--- src/rtl/mmss_timer_ctrl_pkg.sv ---
// Shared types and constants for the MM:SS stopwatch / countdown controller.
// Included by the prescaler and the top-level sequencer.
package mmss_timer_ctrl_pkg;

  typedef enum logic [1:0] {
    IDLE  = 2'd0,
    RUN   = 2'd1,
    PAUSE = 2'd2,
    DONE  = 2'd3
  } state_t;

  localparam logic [5:0] MAX_MS    = 6'd59;
  localparam logic       MODE_UP   = 1'b0;
  localparam logic       MODE_DOWN = 1'b1;

  // Preset fields outside 0..59 saturate to 59.
  function automatic logic [5:0] clamp_ms(input logic [5:0] v);
    return (v > MAX_MS) ? MAX_MS : v;
  endfunction

endpackage

--- src/rtl/mmss_timer_ctrl_tick.sv ---
// One-second tick generator: counts clk cycles while enabled and pulses tick
// on the last count of each TICK_DIV-cycle period.
module tick_prescaler #(
  parameter int TICK_DIV = 100000000
) (
  input  logic clk,
  input  logic rst_n,
  input  logic en,
  input  logic clr,
  output logic tick
);

  localparam int CW = $clog2(TICK_DIV);
  localparam logic [CW-1:0] LAST = CW'(TICK_DIV - 1);

  logic [CW-1:0] cnt;

  assign tick = en && (cnt == LAST);

  always_ff @(posedge clk) begin
    if (!rst_n) begin
      cnt <= '0;
    end else if (clr) begin
      cnt <= '0;
    end else if (en) begin
      cnt <= tick ? '0 : cnt + 1'b1;
    end
  end

endmodule

--- src/rtl/mmss_timer_ctrl.sv ---
// MM:SS run/pause/clear/load sequencer feeding the seven-segment display driver.
// Counts up as a stopwatch or down as a timer, one step per prescaler tick.
module mmss_timer_ctrl
  import mmss_timer_ctrl_pkg::*;
#(
  parameter int TICK_DIV = 100000000
) (
  input  logic       clk,
  input  logic       rst_n,
  input  logic       start_i,
  input  logic       clr_i,
  input  logic       load_i,
  input  logic       mode_i,
  input  logic [5:0] load_min_i,
  input  logic [5:0] load_sec_i,
  output logic [5:0] min_o,
  output logic [5:0] sec_o,
  output logic       running_o,
  output logic       done_o
);

  state_t     state_q, state_d;
  logic [5:0] min_d, sec_d;
  logic       mode_q, mode_d;
  logic       done_d;
  logic       presc_clr;
  logic       tick;
  logic       start_eff;

  // Higher-priority commands in the same cycle swallow start_i.
  assign start_eff = start_i && !clr_i && !load_i;

  tick_prescaler #(.TICK_DIV(TICK_DIV)) u_presc (
    .clk   (clk),
    .rst_n (rst_n),
    .en    (state_q == RUN),
    .clr   (presc_clr),
    .tick  (tick)
  );

  always_comb begin
    state_d   = state_q;
    min_d     = min_o;
    sec_d     = sec_o;
    mode_d    = mode_q;
    done_d    = 1'b0;
    presc_clr = 1'b0;

    if (clr_i) begin
      state_d   = IDLE;
      min_d     = '0;
      sec_d     = '0;
      presc_clr = 1'b1;
    end else if (load_i && state_q != RUN) begin
      state_d   = IDLE;
      min_d     = clamp_ms(load_min_i);
      sec_d     = clamp_ms(load_sec_i);
      presc_clr = 1'b1;
    end else begin
      case (state_q)
        IDLE: begin
          // A countdown from 00:00 would finish instantly, so refuse it.
          if (start_eff && !(mode_i == MODE_DOWN && min_o == '0 && sec_o == '0)) begin
            state_d   = RUN;
            mode_d    = mode_i;
            presc_clr = 1'b1;
          end
        end
        RUN: begin
          if (tick) begin
            if (mode_q == MODE_UP) begin
              if (sec_o != MAX_MS) begin
                sec_d = sec_o + 6'd1;
              end else if (min_o != MAX_MS) begin
                sec_d = '0;
                min_d = min_o + 6'd1;
              end
            end else begin
              if (sec_o != '0) begin
                sec_d = sec_o - 6'd1;
              end else if (min_o != '0) begin
                sec_d = MAX_MS;
                min_d = min_o - 6'd1;
              end
            end
          end
          // Reaching the end point wins over a simultaneous pause request.
          if (tick && ((mode_q == MODE_UP && min_d == MAX_MS && sec_d == MAX_MS) ||
                       (mode_q == MODE_DOWN && min_d == '0 && sec_d == '0))) begin
            state_d = DONE;
            done_d  = 1'b1;
          end else if (start_eff) begin
            state_d = PAUSE;
          end
        end
        PAUSE: begin
          if (start_eff) state_d = RUN;
        end
        default: ;
      endcase
    end
  end

  always_ff @(posedge clk) begin
    if (!rst_n) begin
      state_q   <= IDLE;
      min_o     <= '0;
      sec_o     <= '0;
      mode_q    <= MODE_UP;
      running_o <= 1'b0;
      done_o    <= 1'b0;
    end else begin
      state_q   <= state_d;
      min_o     <= min_d;
      sec_o     <= sec_d;
      mode_q    <= mode_d;
      running_o <= (state_d == RUN);
      done_o    <= done_d;
    end
  end

  a_time_range: assert property (@(posedge clk) disable iff (!rst_n)
    (min_o <= MAX_MS) && (sec_o <= MAX_MS));

endmodule

--- config.mk ---
export PLATFORM = asap7
export DESIGN_NAME = mmss_timer_ctrl
export DESIGN_NICKNAME = d
export VERILOG_FILES = /design/src/rtl/mmss_timer_ctrl_pkg.sv /design/src/rtl/mmss_timer_ctrl_tick.sv /design/src/rtl/mmss_timer_ctrl.sv
export SDC_FILE = /design/constraint.sdc
export NUM_CORES = 1
export LEC_CHECK = 0
export ABC_AREA = 1
export BUFFER_PORTS_ARGS = -buffer_cell BUFx3_ASAP7_75t_R
export CAP_MARGIN = 20
export CORE_ASPECT_RATIO = 1.5
export CORE_MARGIN = 1.2
export CORE_UTILIZATION = 55
export CORNER = BC
export CTS_CLUSTER_SIZE = 10
export DETAILED_ROUTE_END_ITERATION = 16
export PLACE_DENSITY = 0.79
export SETUP_SLACK_MARGIN = 20.0
export SLEW_MARGIN = 20
export SYNTH_ARGS = -nofsm -noshare
export SYNTH_HDL_FRONTEND = slang
export SYNTH_HIERARCHICAL = 1
export SYNTH_MINIMUM_KEEP_SIZE = 0
export SYNTH_SLANG_ARGS = --single-unit
--- constraint.sdc ---
# times in ps, capacitances in fF
create_clock -name clk -period 882 [get_ports clk]
set_input_delay 176.4 -clock clk [delete_from_list [all_inputs] [get_ports clk]]
set_output_delay 176.4 -clock clk [all_outputs]
set_load 0.5 [all_outputs]
# [Yosys cells after proc, flatten, opt, wreduce, memory -nomap -nowiden]
# Index checks and enable logic that the tools add are counted.
[word_totals] out_inout_bits=14 register_bits=44
[classes] reduce_logical=28 magnitude_cmp=2 n_bitwise=5 addsub=5 muxes=37 eq_ne=9
[op_table] operator="6-bit two-way mux" count=24
[op_table] operator="27-bit by 1-bit adder with 27-bit output (second input constant)" count=1
[op_table] operator="27-bit == test (second input constant)" count=1
[op_table] operator="27-bit two-way mux" count=1
[op_table] operator="6-bit logical NOT" count=4
[op_table] operator="6-bit by 1-bit adder with 6-bit output (second input constant)" count=2
[op_table] operator="6-bit == test (second input constant)" count=2
[op_table] operator="6-bit greater-than comparator (second input constant)" count=2
[op_table] operator="1-bit logical AND" count=12
[op_table] operator="2-bit two-way mux" count=6
[op_table] operator="6-bit != test (second input constant)" count=2
[op_table] operator="6-bit nonzero test" count=2
[op_table] operator="6-bit by 1-bit subtractor with 6-bit output (second input constant)" count=2
[op_table] operator="2-bit one-hot mux with 3 select lines" count=1
[op_table] operator="1-bit two-way mux" count=5
[op_table] operator="1-bit inverter" count=5
[op_table] operator="2-bit by 1-bit == test with 1-bit output (second input constant)" count=2
[op_table] operator="4-bit AND reduction" count=1
[op_table] operator="2-bit OR reduction" count=2
[op_table] operator="4-bit OR reduction" count=1
[op_table] operator="1-bit logical NOT" count=3
[op_table] operator="2-bit == test (second input constant)" count=1
[op_table] operator="2-bit logical NOT" count=1
[op_table] operator="2-bit by 1-bit != test with 1-bit output (second input constant)" count=1
[op_table] operator="2 further kinds" count=2

# [Logic depth before layout (Yosys ltp)]
# Gate-level depths: netlist (run 1).
[depth] ltp_word=18 ltp_mapped=19 ltp_nobuf=18

# [Cells and area by module]
# The synthesis (run 1) kept the hierarchy.
[by_module_without_submodules] mod="mmss_timer_ctrl" n_inst=1 seq_area_each_um2=4.957 cells_per_inst=378 area_per_inst_um2=39.789
[by_module_without_submodules] mod="tick_prescaler" n_inst=1 seq_area_each_um2=7.873 cells_per_inst=223 area_per_inst_um2=28.008

# [Worst setup path before layout (run 1)]
# Ideal clock, no wire load.
[synth_timing] path_kind="input -> register" from="input port clr_i" to="register u_presc.cnt[3]" setup_slack_ps=532.3 stages=8 setup_ps=10.2 arrival_time_ps=339.5 required_ps=871.8 n_path_buf=1 cell_sequence="INVx1 -> AND3x1 -> AND3x1 -> OAI21x1 -> NAND2x1 -> NOR2x1 -> BUFx2 -> OA211x2"
[synth_between] elab_chain_len=9
[synth_lines] item="start: declaration" line_no="mmss_timer_ctrl.sv:11" rtl="input logic clr_i,"
[synth_lines] item="1-bit logical NOT" line_no="mmss_timer_ctrl.sv:31" rtl="assign start_eff = start_i && !clr_i && !load_i;"
[synth_lines] item="1-bit logical AND (2 in series)" line_no="mmss_timer_ctrl.sv:31"
[synth_lines] item="1-bit logical AND" line_no="mmss_timer_ctrl.sv:63" rtl="if (start_eff && !(mode_i == MODE_DOWN && min_o == '0 && sec_o == '0)) begin"
[synth_lines] item="1-bit two-way mux" line_no="mmss_timer_ctrl.sv:63"
[synth_lines] item="1-bit two-way mux" line_no="mmss_timer_ctrl.sv:60" rtl="case (state_q)"
[synth_lines] item="1-bit two-way mux" line_no="mmss_timer_ctrl.sv:54" rtl="end else if (load_i && state_q != RUN) begin"
[synth_lines] item="1-bit two-way mux (*)" line_no="mmss_timer_ctrl.sv:49" rtl="if (clr_i) begin"
[synth_lines] item="named net presc_clr" line_no="mmss_timer_ctrl.sv:26" rtl="logic presc_clr;"
[synth_lines] item="2-bit OR reduction (no line) (*)"
[synth_lines] item="end signal: assignment" line_no="mmss_timer_ctrl_tick.sv:26" rtl="cnt <= tick ? '0 : cnt + 1'b1;"
[synth_lines] item="end: declaration" line_no="mmss_timer_ctrl_tick.sv:16" rtl="logic [CW-1:0] cnt;"
# Mark *: on every way through the listed nets, which the timed path passes. The rest lies on a longest branch.
# A chain may end at the register's enable or synchronous reset.

# [Final worst setup path (run 1)]
[layout_timing] from="register state_q[1]" to="register running_o"
[layout_between] elab_chain_len=16 word_cells_on_any_way=32 cone_classes="6 x eq/ne; 15 x mux; 11 x reduce/logical"
[layout_lines] item="start: declaration" line_no="mmss_timer_ctrl.sv:22" rtl="state_t state_q, state_d;"
[layout_lines] item="start signal: assignment" line_no="mmss_timer_ctrl.sv:113" rtl="state_q <= state_d;"
[layout_lines] item="2-bit by 1-bit == test with 1-bit output (*)" line_no="mmss_timer_ctrl.sv:36" rtl=".en (state_q == RUN),"
[layout_lines] item="1-bit logical AND (*)" line_no="mmss_timer_ctrl_tick.sv:18" rtl="assign tick = en && (cnt == LAST);"
[layout_lines] item="named net tick" line_no="mmss_timer_ctrl.sv:27" rtl="logic tick;"
[layout_lines] item="6-bit two-way mux" line_no="mmss_timer_ctrl.sv:70" rtl="if (tick) begin"
[layout_lines] item="6-bit two-way mux" line_no="mmss_timer_ctrl.sv:60"
[layout_lines] item="6-bit two-way mux" line_no="mmss_timer_ctrl.sv:54"
[layout_lines] item="6-bit two-way mux" line_no="mmss_timer_ctrl.sv:49"
[layout_lines] item="6-bit == test or 6-bit logical NOT (tied branches)" line_no="mmss_timer_ctrl.sv:88, mmss_timer_ctrl.sv:89"
[layout_lines] item="1-bit logical AND, on equally long branches (2 in series)" line_no="mmss_timer_ctrl.sv:88, mmss_timer_ctrl.sv:89"
[layout_lines] item="1-bit logical OR" line_no="mmss_timer_ctrl.sv:88" rtl="if (tick && ((mode_q == MODE_UP && min_d == MAX_MS && sec_d == MAX_MS) ||"
[layout_lines] item="1-bit logical AND (*)" line_no="mmss_timer_ctrl.sv:88"
[layout_lines] item="2-bit two-way mux (*)" line_no="mmss_timer_ctrl.sv:88"
[layout_lines] item="2-bit one-hot mux with 3 select lines (*)" line_no="mmss_timer_ctrl.sv:60"
[layout_lines] item="2-bit two-way mux (*)" line_no="mmss_timer_ctrl.sv:54"
[layout_lines] item="2-bit two-way mux (*)" line_no="mmss_timer_ctrl.sv:49"
[layout_lines] item="2-bit by 1-bit == test with 1-bit output (*)" line_no="mmss_timer_ctrl.sv:117" rtl="running_o <= (state_d == RUN);"
[layout_lines] item="end signal: assignment" line_no="mmss_timer_ctrl.sv:117"
[layout_lines] item="end: declaration" line_no="mmss_timer_ctrl.sv:18" rtl="output logic running_o,"
# Mark *: on every way through the listed nets, which the timed path passes. The rest lies on a longest branch. The select of a mux whose other input is x is not followed.

==> results of run 1 <==
-- routing by layer --
layer | up-vias | GRT usage, % | share of wire, %
M6 | 0 | 0 | 0
M3 | 190 | 24.1 | 61
M1 | 1944 | - | -
M4 | 38 | 1.24 | 4.6
M7 | - | 0 | 0
M5 | 0 | 3.03 | 3.9
M2 | 2580 | 15.7 | 30
-- placed cells by master (no fill, tap or decap), types with 3 or more instances in the layout --
cell type  instances
NAND2x2           10
NOR2x2            15
OA21x2            10
AOI211x1           3
XOR2x2             6
AOI21x1           49
NOR3x2             3
AO21x1            15
AO22x1             6
INVx2              8
NAND2x1           72
BUFx4              5
BUFx3             31
NOR3x1            19
DFFHQNx1          44
AND3x1            11
INVx1             82
AND2x2            26
NOR2x1            96
OR2x2              3
OAI21x1           56
AND4x1             7
NAND3x1           18
AO32x1             8
-- synthesized netlist by cell type (all sizes together) (8+ instances only) --
| cell | count |
|---|---|
| AOI21 | 49 |
| AO32 | 8 |
| BUF | 27 |
| NOR3 | 22 |
| AND2 | 27 |
| OAI21 | 56 |
| NAND3 | 20 |
| DFFHQN | 44 |
| AND3 | 11 |
| OA21 | 10 |
| NOR2 | 111 |
| INV | 91 |
| AO21 | 15 |
| NAND2 | 82 |
-- cell type report --
class | count | share of cell area [%]
sequential | 44 | 17.9
clock buffer | 7 | 1.14
multi-input combinational | 439 | 67.3
tap | 98 | 3.98
inverter | 91 | 5.79
clock inverter | 1 | 0.102
timing repair buffer | 31 | 3.78
-- kinds of logic after synthesis --
logic type,count (synthesis)
AOI/OAI and AO/OA,149
xor gates and xnor gates,7
buffers and inverters,118
DFF,44
and+or+nand+nor,283
-- power by group through the flow --
stage               sequential [W]  clock [W]  combinational, W
global placement         0.0000818          0         0.0000374
CTS                      0.0000789  0.0000492         0.0000377
detailed placement       0.0000818          0         0.0000376
floorplan                0.0000793          0         0.0000347
global route             0.0000789  0.0000514         0.0000393
finish                   0.0000789  0.0000487         0.0000379
-- worst max-delay path by stage --
stage / from / endpoint / slack [ps] / depth (start not counted)
floorplan: clr_i / u_presc/cnt[3] / 532 / 8
global placement: state_q[1] / running_o / 367 / 17
detailed placement: state_q[1] / running_o / 357 / 17
CTS: state_q[1] / running_o / 359 / 17
global route: state_q[1] / running_o / 338 / 17
finish: state_q[1] / running_o / 349 / 17
-- through the flow --
step | instances | hold WS [ps] | worst slack [ps]
2_1_floorplan | 601 | 43.4 | 532
3_3_place_gp | 703 | 45.6 | 367
3_5_place_dp | 703 | 45.5 | 357
4_1_cts | 711 | 46.2 | 359
5_1_grt | 711 | 48.0 | 338
6_report | 711 | 46.2 | 349
-- sequential cells by signal (all words and copies together), names as in the netlist --
register and cells:
u_presc/cnt 27, min_o 6, sec_o 6, state_q 2
done_o 1, mode_q 1, running_o 1
==> results.cfg, run 1 <==
[route]
vias = 4752
wl_m3_um = 855
drt-m2-wl_um = 423
wl_m4_um = 65
post-route-drc-count = 0
routedWlPerCell_um = 1.97
postRouteAntennaNets = 0
first_pass_iters = 4
avgViaCountPerCell = 6.68
wirelength_um = 1400
drt_iter0_drc = 76

[clock_tree]
cts_setup_buffers = 0
ctsResizeCount = 0
cts_buffers = 5
clock_latency_ps = 44
clock-root-buffer = BUFx4
clock_sinks = 44
clk_path_buf_depth = 2
cts_max_level = 2
cts.clk_slew.worst_paths_ps = 19
hold_buffers = 0
cts_tree = done

[power_and_ir_drop]
power_w = 0.000165
p_int_w = 0.000113
power.density_mw_per_mm2 = 2310
switchingPower_w = 0.0000522
p_leak_nw = 41.5
p_seq_share_pct = 47.7
peakVddDrop_v = 0.000746
p_clk_share_pct = 29.4
swShare_pct = 31.6
p_comb_share_pct = 22.9

[synth]
ys_ff_latch = 44
synth.area.top_cells = DFFHQNx1 19%, NOR2x1 12%, OAI21x1 9.6%
yosys_most_used_dff = DFFHQNx1
synth_comb_area_leader = simple AND/OR/NAND/NOR gates
netlist_instances = 601
ys_async_sr_fraction_pct = 0
yosysWarningCount = 33
synth.avg_cell_area_um2 = 0.113
synth.distinct_cells = 32
yosysSeqAreaShare_pct = 18.9
yosysTopAreaCell = DFFHQNx1
synth_fp_nets = 619
synth_compound_area_share_pct = 25.2
synth_fa_ha_area_share_pct = 0
synth_area_um2 = 67.8
synth-simple-area-share_pct = 44.4
yosysTopAreaCellShare_pct = 18.9
synth_xor_area_share_pct = 1.66

[die]
ios = 32
dieArea_um2 = 183
die_w_um = 11.5
core_area_um2 = 119
start_util_pct = 56.8
die_h_um = 16.0
rows = 49

[setup_path]
crit_path_max_fanout = 22
crit_path_frequent_cell = NAND2x1
r2r_start = state_q[1]
crit_chain = INVx1 > NOR2x1 > AND4x1 > AND2x2 > AND4x1 > INVx1 > NAND2x1 > OAI21x1 > NAND2x1 > NOR3x1 > NAND2x1 > NOR2x1 > NAND2x1 > AOI21x1 > OAI21x1 > NAND2x1 > NOR2x1
critPathRequiredTime_ps = 918
crit_family = simple AND/OR/NAND/NOR gates
cp-start-kind = register
rr_endpoint = running_o
slowest_delay_ps = 95
cp_slowest_cell = INVx1
r2r_slack_ps = 349
crit_arrival_ps = 569
cp-end-kind = register
path_buf_inv = 2
crit_type = register to register
rr_worst_depth = 17

[cells_and_area]
final_nets = 630
area_growth_pct = 5.78
final_area_um2 = 71.7
n_antenna_cell = 0
layout-drive-gt1-share_pct = 20.7
multiInputGateArea_um2 = 48.3
post-route-util_pct = 60.1
final-seq-area_um2 = 12.8
fillers = 649

[sta]
fin_crit_ps = 533
setup_violations = 0
slew_headroom_pct = 35.3
fmax_mhz = 1880
rsz0062_at_grt = false
timing.setup.tns_ps = 0
post-route-period-util_pct = 60.4
hold_viol = 0
fin_worst_skew_ps = 2.80
slew_viol_final = 0
worst_pin_slew_ps = 207

[grt]
overflow = 0
grt_pass1_wl_um = 2260
grt_max_degree = 23
track_usage_pct = 9.35
grt_pass1_vias = 4768

[place]
placed_area_um2 = 70.8
place_hpwl_um = 1180
io_buffers = 31
gp_congestion = 0.624

[hold_path]
hold_class = register to register
hold-path-endpoint = u_presc/cnt[1]
worstHoldPathCells = 1
hold_start = u_presc/cnt[1]

[run_status]
status = finished clean

[job]
cap_viol_max_count = 0
(Power assumes the default switching activity.)
==> run 2, diff against run 1 <==
==> constraint.sdc (replaced) <==
# times in ps, capacitances in fF
create_clock -name clk -period 515 [get_ports clk]
set_input_delay 103 -clock clk [delete_from_list [all_inputs] [get_ports clk]]
set_output_delay 103 -clock clk [all_outputs]
set_load 0.5 [all_outputs]
==> run 2 against run 1 <==
Worst hold slack better by 0.13 ps; register-to-register slack worse by 230 ps; via count up 2.6%; critical path type unchanged; sequential cell count unchanged; design area up 0.53%.
==> results.cfg, run 2 (synthesized netlist as in run 1, its figures left out) <==
[setup_path]
r2r_slack_ps = 124
setup.worst_path.start = state_q[1]
rr_worst_depth = 17
cp_slowest_cell = DFFHQNx1
rr_endpoint = running_o
cp-start-kind = register
r2r_start = state_q[1]
slowest_delay_ps = 47
crit_arrival_ps = 429
crit_path_frequent_cell = NAND2x1
crit_type = register to register
cp-end-kind = register
critPathRequiredTime_ps = 553
crit_chain = INVx1 > NOR2x1 > AND4x1 > AND2x2 > AND4x1 > INVx1 > NAND2x1 > OAI21x1 > NAND2x1 > NOR3x1 > NAND2x1 > NOR2x1 > NAND2x1 > AOI21x1 > OAI21x1 > NAND2x1 > NOR2x1
crit_path_max_fanout = 14

[power_and_ir_drop]
peakVddDrop_v = 0.00148
p_leak_nw = 42.0
power.density_mw_per_mm2 = 4140

[grt]
grt_pass1_wl_um = 2280
overflow = 0
grt_max_degree = 22
track_usage_pct = 9.48
grt_pass1_vias = 4689

[route]
drt_iter0_drc = 55
wl_m4_um = 56
wl_m3_um = 863
first_pass_iters = 4
routedWlPerCell_um = 1.98
avgViaCountPerCell = 6.84
post-route-drc-count = 0
drt-m2-wl_um = 432
postRouteAntennaNets = 0
vias = 4875
wirelength_um = 1410

[clock_tree]
ctsResizeCount = 0
cts.clk_slew.worst_paths_ps = 21
clock_sinks = 44
cts_tree = done
cts_max_level = 2
hold_buffers = 0
clk_path_buf_depth = 2
clock_latency_ps = 44
cts_setup_buffers = 0
clock-root-buffer = BUFx4
cts_buffers = 5

[hold_path]
hold_class = register to register
worstHoldPathCells = 1
hold_start = u_presc/cnt[1]
hold-path-endpoint = u_presc/cnt[1]

[cells_and_area]
fillers = 683
n_antenna_cell = 0
largest-register = u_presc/cnt
reg_top3 = u_presc/cnt (27), min_o (6), sec_o (6)
area_growth_pct = 6.34
final_nets = 632
largest_reg_flops = 27
layout_common_cells = 96 x NOR2x1, 82 x INVx1, 72 x NAND2x1
final_common_cell = NOR2x1
layout-drive-gt1-share_pct = 21.0

[sta]
hold_slack_ps = 46.3
rsz0062_at_grt = false
worst_pin_slew_ps = 183
slew_headroom_pct = 42.7
timing.setup.tns_ps = 0
post-route-period-util_pct = 76.0
fmax_mhz = 2560
setup_violations = 0
fin_crit_ps = 391
slew_viol_final = 0
hold_viol = 0
fin_worst_skew_ps = 3.71

[die]
die_w_um = 11.5
die_h_um = 16.0
rows = 49
dieArea_um2 = 183
start_util_pct = 56.8
core_area_um2 = 119
ios = 32

[place]
io_buffers = 31
gp_congestion = 0.624
place_hpwl_um = 1180

[job]
cap_viol_max_count = 0

[run_status]
status = finished clean
run 2: routing by layer:
layer / vias up / global-route usage (%) / share of wire (%)
M7: - / 0 / 0
M6: 0 / 0 / 0
M5: 0 / 3.05 / 4.0
M4: 43 / 1.20 / 4.0
M3: 190 / 24.2 / 61
M2: 2694 / 16.4 / 31
M1: 1948 / - / -
run 2: worst max-delay path, delay by kind of cell, from the launching register on:
kind / cells / cell delay, ps
buffers and inverters: 2 / 62
and+or+nand+nor: 12 / 229
DFF: 1 / 47
AOI/OAI and AO/OA: 3 / 41
run 2: worst max-delay path by stage:
stage,end,slack (ps),cells after the start
floorplan,state_q[1],173,18
global placement,running_o,132,17
detailed placement,running_o,125,17
CTS,state_q[1],129,17
global route,running_o,115,17
finish,running_o,124,17
run 2: power by group:
part | switching (W) | internal, W | total (W)
Combinational | 0.0000420 | 0.0000239 | 0.0000659
Sequential | 0.00000393 | 0.000130 | 0.000134
Clock | 0.0000447 | 0.0000541 | 0.0000989
run 2: layout make-up:
type | instances | area (µm²) | area share, %
multi-input cells | 439 | 48.3 | 67.0
flip-flops and latches | 44 | 12.8 | 17.8
inverters | 91 | 4.16 | 5.76
repair buffers | 33 | 2.89 | 4.00
well taps | 98 | 2.86 | 3.96
clock buffers | 8 | 1.09 | 1.52
run 2: through the flow:
| stage | utilization (%) | instance area [µm²] | setup WS, ps | instances | power, W |
|---|---|---|---|---|---|
| after floorplan | - | 67.8 | 173 | 601 | 0.000195 |
| after global placement | 59.5 | 71.0 | 132 | 705 | 0.000204 |
| after detailed placement | 59.5 | 71.0 | 125 | 705 | 0.000204 |
| after CTS | 60.4 | 72.1 | 129 | 713 | 0.000298 |
| after global routing | 60.4 | 72.1 | 115 | 713 | 0.000305 |
| final | 60.4 | 72.1 | 124 | 713 | 0.000298 |
==> run 3, diff against run 2 <==
--- a/config.mk
+++ b/config.mk
@@ -5,7 +5,7 @@
 export SDC_FILE = /design/constraint.sdc
 export NUM_CORES = 1
 export LEC_CHECK = 0
-export ABC_AREA = 1
+export ABC_AREA = 0
 export BUFFER_PORTS_ARGS = -buffer_cell BUFx3_ASAP7_75t_R
 export CAP_MARGIN = 20
 export CORE_ASPECT_RATIO = 1.5
@@ -14,7 +14,7 @@
 export CORNER = BC
 export CTS_CLUSTER_SIZE = 10
 export DETAILED_ROUTE_END_ITERATION = 16
-export PLACE_DENSITY = 0.79
+export PLACE_DENSITY = 0.83
 export SETUP_SLACK_MARGIN = 20.0
 export SLEW_MARGIN = 20
 export SYNTH_ARGS = -nofsm -noshare
==> constraint.sdc (replaced) <==
# times in ps, capacitances in fF
create_clock -name clk -period 348 [get_ports clk]
set_input_delay 69.6 -clock clk [delete_from_list [all_inputs] [get_ports clk]]
set_output_delay 69.6 -clock clk [all_outputs]
set_load 0.5 [all_outputs]
==> run 3 against run 2 <==
Clock skew is 1.2 ps lower; sequential cell count unchanged; sequential power increased by 49%; largest cell class unchanged.
==> results.cfg, run 3 <==
[setup_path]
crit_family = simple AND/OR/NAND/NOR gates
crit_path_max_fanout = 7
r2r_start = u_presc/cnt[11]
critPathRequiredTime_ps = 382
cp-end-kind = register
crit_arrival_ps = 371
r2r_slack_ps = 11
cp_slowest_cell = DFFHQNx1
rr_endpoint = done_o
crit_chain = AND4x1 > AND5x2 > NAND3x1 > OR5x1 > INVx1 > BUFx6f > NAND2x2 > OR4x1 > OA31x2 > AND3x1 > OR4x1 > OR5x1 > AO21x2 > NOR3x1
cp-start-kind = register
path_buf_inv = 2
slowest_delay_ps = 47
crit_type = register to register
rr_worst_depth = 14

[die]
die_h_um = 14.3
rows = 43
die_w_um = 10.4
core_area_um2 = 91.5
ios = 32
start_util_pct = 57.0
dieArea_um2 = 148

[hold_path]
worstHoldPathCells = 2
hold_start = mode_i
hold_class = primary input to register
hold-path-endpoint = mode_q

[clock_tree]
cts_max_level = 2
clk_path_buf_depth = 2
cts.clk_slew.worst_paths_ps = 19
cts_buffers = 5
clock-root-buffer = BUFx4
clock_latency_ps = 43
clock_sinks = 44
cts_tree = done

[grt]
grt_pass1_vias = 4192
use_m3_pct = 25.2
grt_max_degree = 22
grtUsagem2_pct = 16.9
busiest_layer = M3
track_usage_pct = 10.3
overflow = 0
grt_pass1_wl_um = 1990
m4_usage_pct = 1.92

[run_status]
status = finished clean

[power_and_ir_drop]
p_leak_nw = 41.8
power.density_mw_per_mm2 = 6970
peakVddDrop_v = 0.00226

[sta]
slew_headroom_pct = 75.9
fin_worst_skew_ps = 2.53
worst_slack_ps = 11.4
hold_viol = 0
hold_slack_ps = 46.4
post-route-period-util_pct = 96.7
fin_crit_ps = 337
rsz0062_at_grt = true
setup_violations = 0
slew_viol_final = 0
worst_pin_slew_ps = 77.2
fmax_mhz = 2970

[synth]
ys_ff_latch = 44
synth.area.top_cells = DFFHQNx1 25%, NAND2x1 6.0%, OR4x1 5.5%
synth.distinct_cells = 43
yosysTopAreaCell = DFFHQNx1
yosys-top-cells-count = 44 x DFFHQNx1, 36 x NAND2x1, 33 x INVx1
yosysWarningCount = 33
netlist_instances = 436
yosys_most_used_dff = DFFHQNx1
synth.avg_cell_area_um2 = 0.120
yosysSeqAreaShare_pct = 24.6
synth.most_common_cell = DFFHQNx1
synth_fp_nets = 454
ys_async_sr_fraction_pct = 0
synth_area_um2 = 52.2
yosysTopAreaCellShare_pct = 24.6

[place]
place_hpwl_um = 997
place_ws_ps = 5.73
gp_congestion = 0.711
io_buffers = 31

[route]
drt_iter0_drc = 122
wl_m4_um = 105
wirelength_um = 1290
vias = 4592
post-route-drc-count = 0
first_pass_iters = 4
avgViaCountPerCell = 8.00
wl_m3_um = 750
routedWlPerCell_um = 2.24
drt-m2-wl_um = 351
postRouteAntennaNets = 0

[cells_and_area]
final-seq-area_um2 = 12.8
area_growth_pct = 15.3
reg_top3 = u_presc/cnt (27), min_o (6), sec_o (6)
largest-register = u_presc/cnt
layout_common_cells = 70 x BUFx3, 44 x DFFHQNx1, 34 x NAND2x1
n_antenna_cell = 0
final_common_cell = BUFx3
multiInputGateArea_um2 = 35.7
largest_reg_flops = 27
fillers = 491
final_nets = 505
layout-drive-gt1-share_pct = 38.7

[job]
cap_viol_max_count = 0
[run 3: stage by stage]
| stage | area, µm² | util [%] | power (W) | instances | setup TNS [ps] |
|---|---|---|---|---|---|
| 2_1_floorplan | 52.7 | - | 0.000266 | 436 | -18.6 |
| 3_3_place_gp | 58.1 | 63.4 | 0.000280 | 555 | 0 |
| 3_5_place_dp | 58.1 | 63.4 | 0.000281 | 555 | 0 |
| 4_1_cts | 59.9 | 65.5 | 0.000418 | 571 | 0 |
| 5_1_grt | 60.2 | 65.8 | 0.000426 | 574 | 0 |
| 6_report | 60.2 | 65.8 | 0.000419 | 574 | 0 |
[run 3: how the worst max path moves through the flow]
stage,cells past startpoint,slack [ps],start,endpoint
after global placement,14,11,u_presc/cnt[24],state_q[0]
after floorplan,17,-6,state_q[0],state_q[0]
after detailed placement,14,6,u_presc/cnt[11],done_o
after global routing,14,5,u_presc/cnt[11],state_q[0]
final,14,11,u_presc/cnt[11],done_o
after CTS,14,15,u_presc/cnt[11],state_q[1]
[run 3: logic make-up after synthesis]
group / count (synthesis) / share of synthesized area (%)
compound gates: 97 / 23.4
buf+inv: 63 / 7.63
simple gates: 219 / 40.4
xor+xnor: 13 / 4.00
flops: 44 / 24.6
[run 3: area by class of cell]
class | count | area share [%]
Clock buffer | 8 | 1.82
Inverter | 35 | 2.76
Multi-Input combinational cell | 329 | 59.3
Sequential cell | 44 | 21.3
Tap cell | 86 | 4.17
Timing Repair Buffer | 72 | 10.7
[run 3: where the power goes]
group | internal, W | switching, W | leakage [nW] | total (W)
registers | 0.000192 | 0.00000614 | 7.24 | 0.000199
logic | 0.0000361 | 0.0000402 | 33.6 | 0.0000764
clock network | 0.0000800 | 0.0000644 | 0.924 | 0.000144
[run 3: repair_timing]
| action | CTS | global route |
|---|---|---|
| pin swaps | 7 | 6 |
| hold buffers | 0 | 0 |
| endpoints found under the setup margin | 4 | 4 |
| cloned | 0 | 0 |
| setup buffers | 8 | 3 |
| gates resized for setup | 1 | 0 |
[run 3: routing by layer]
metal / vias up / share of wire [%]
M1: 1714 / -
M2: 2418 / 27
M3: 370 / 58
M4: 78 / 8.2
M5: 6 / 5.8
M6: 6 / 0
M7: - / 0.23
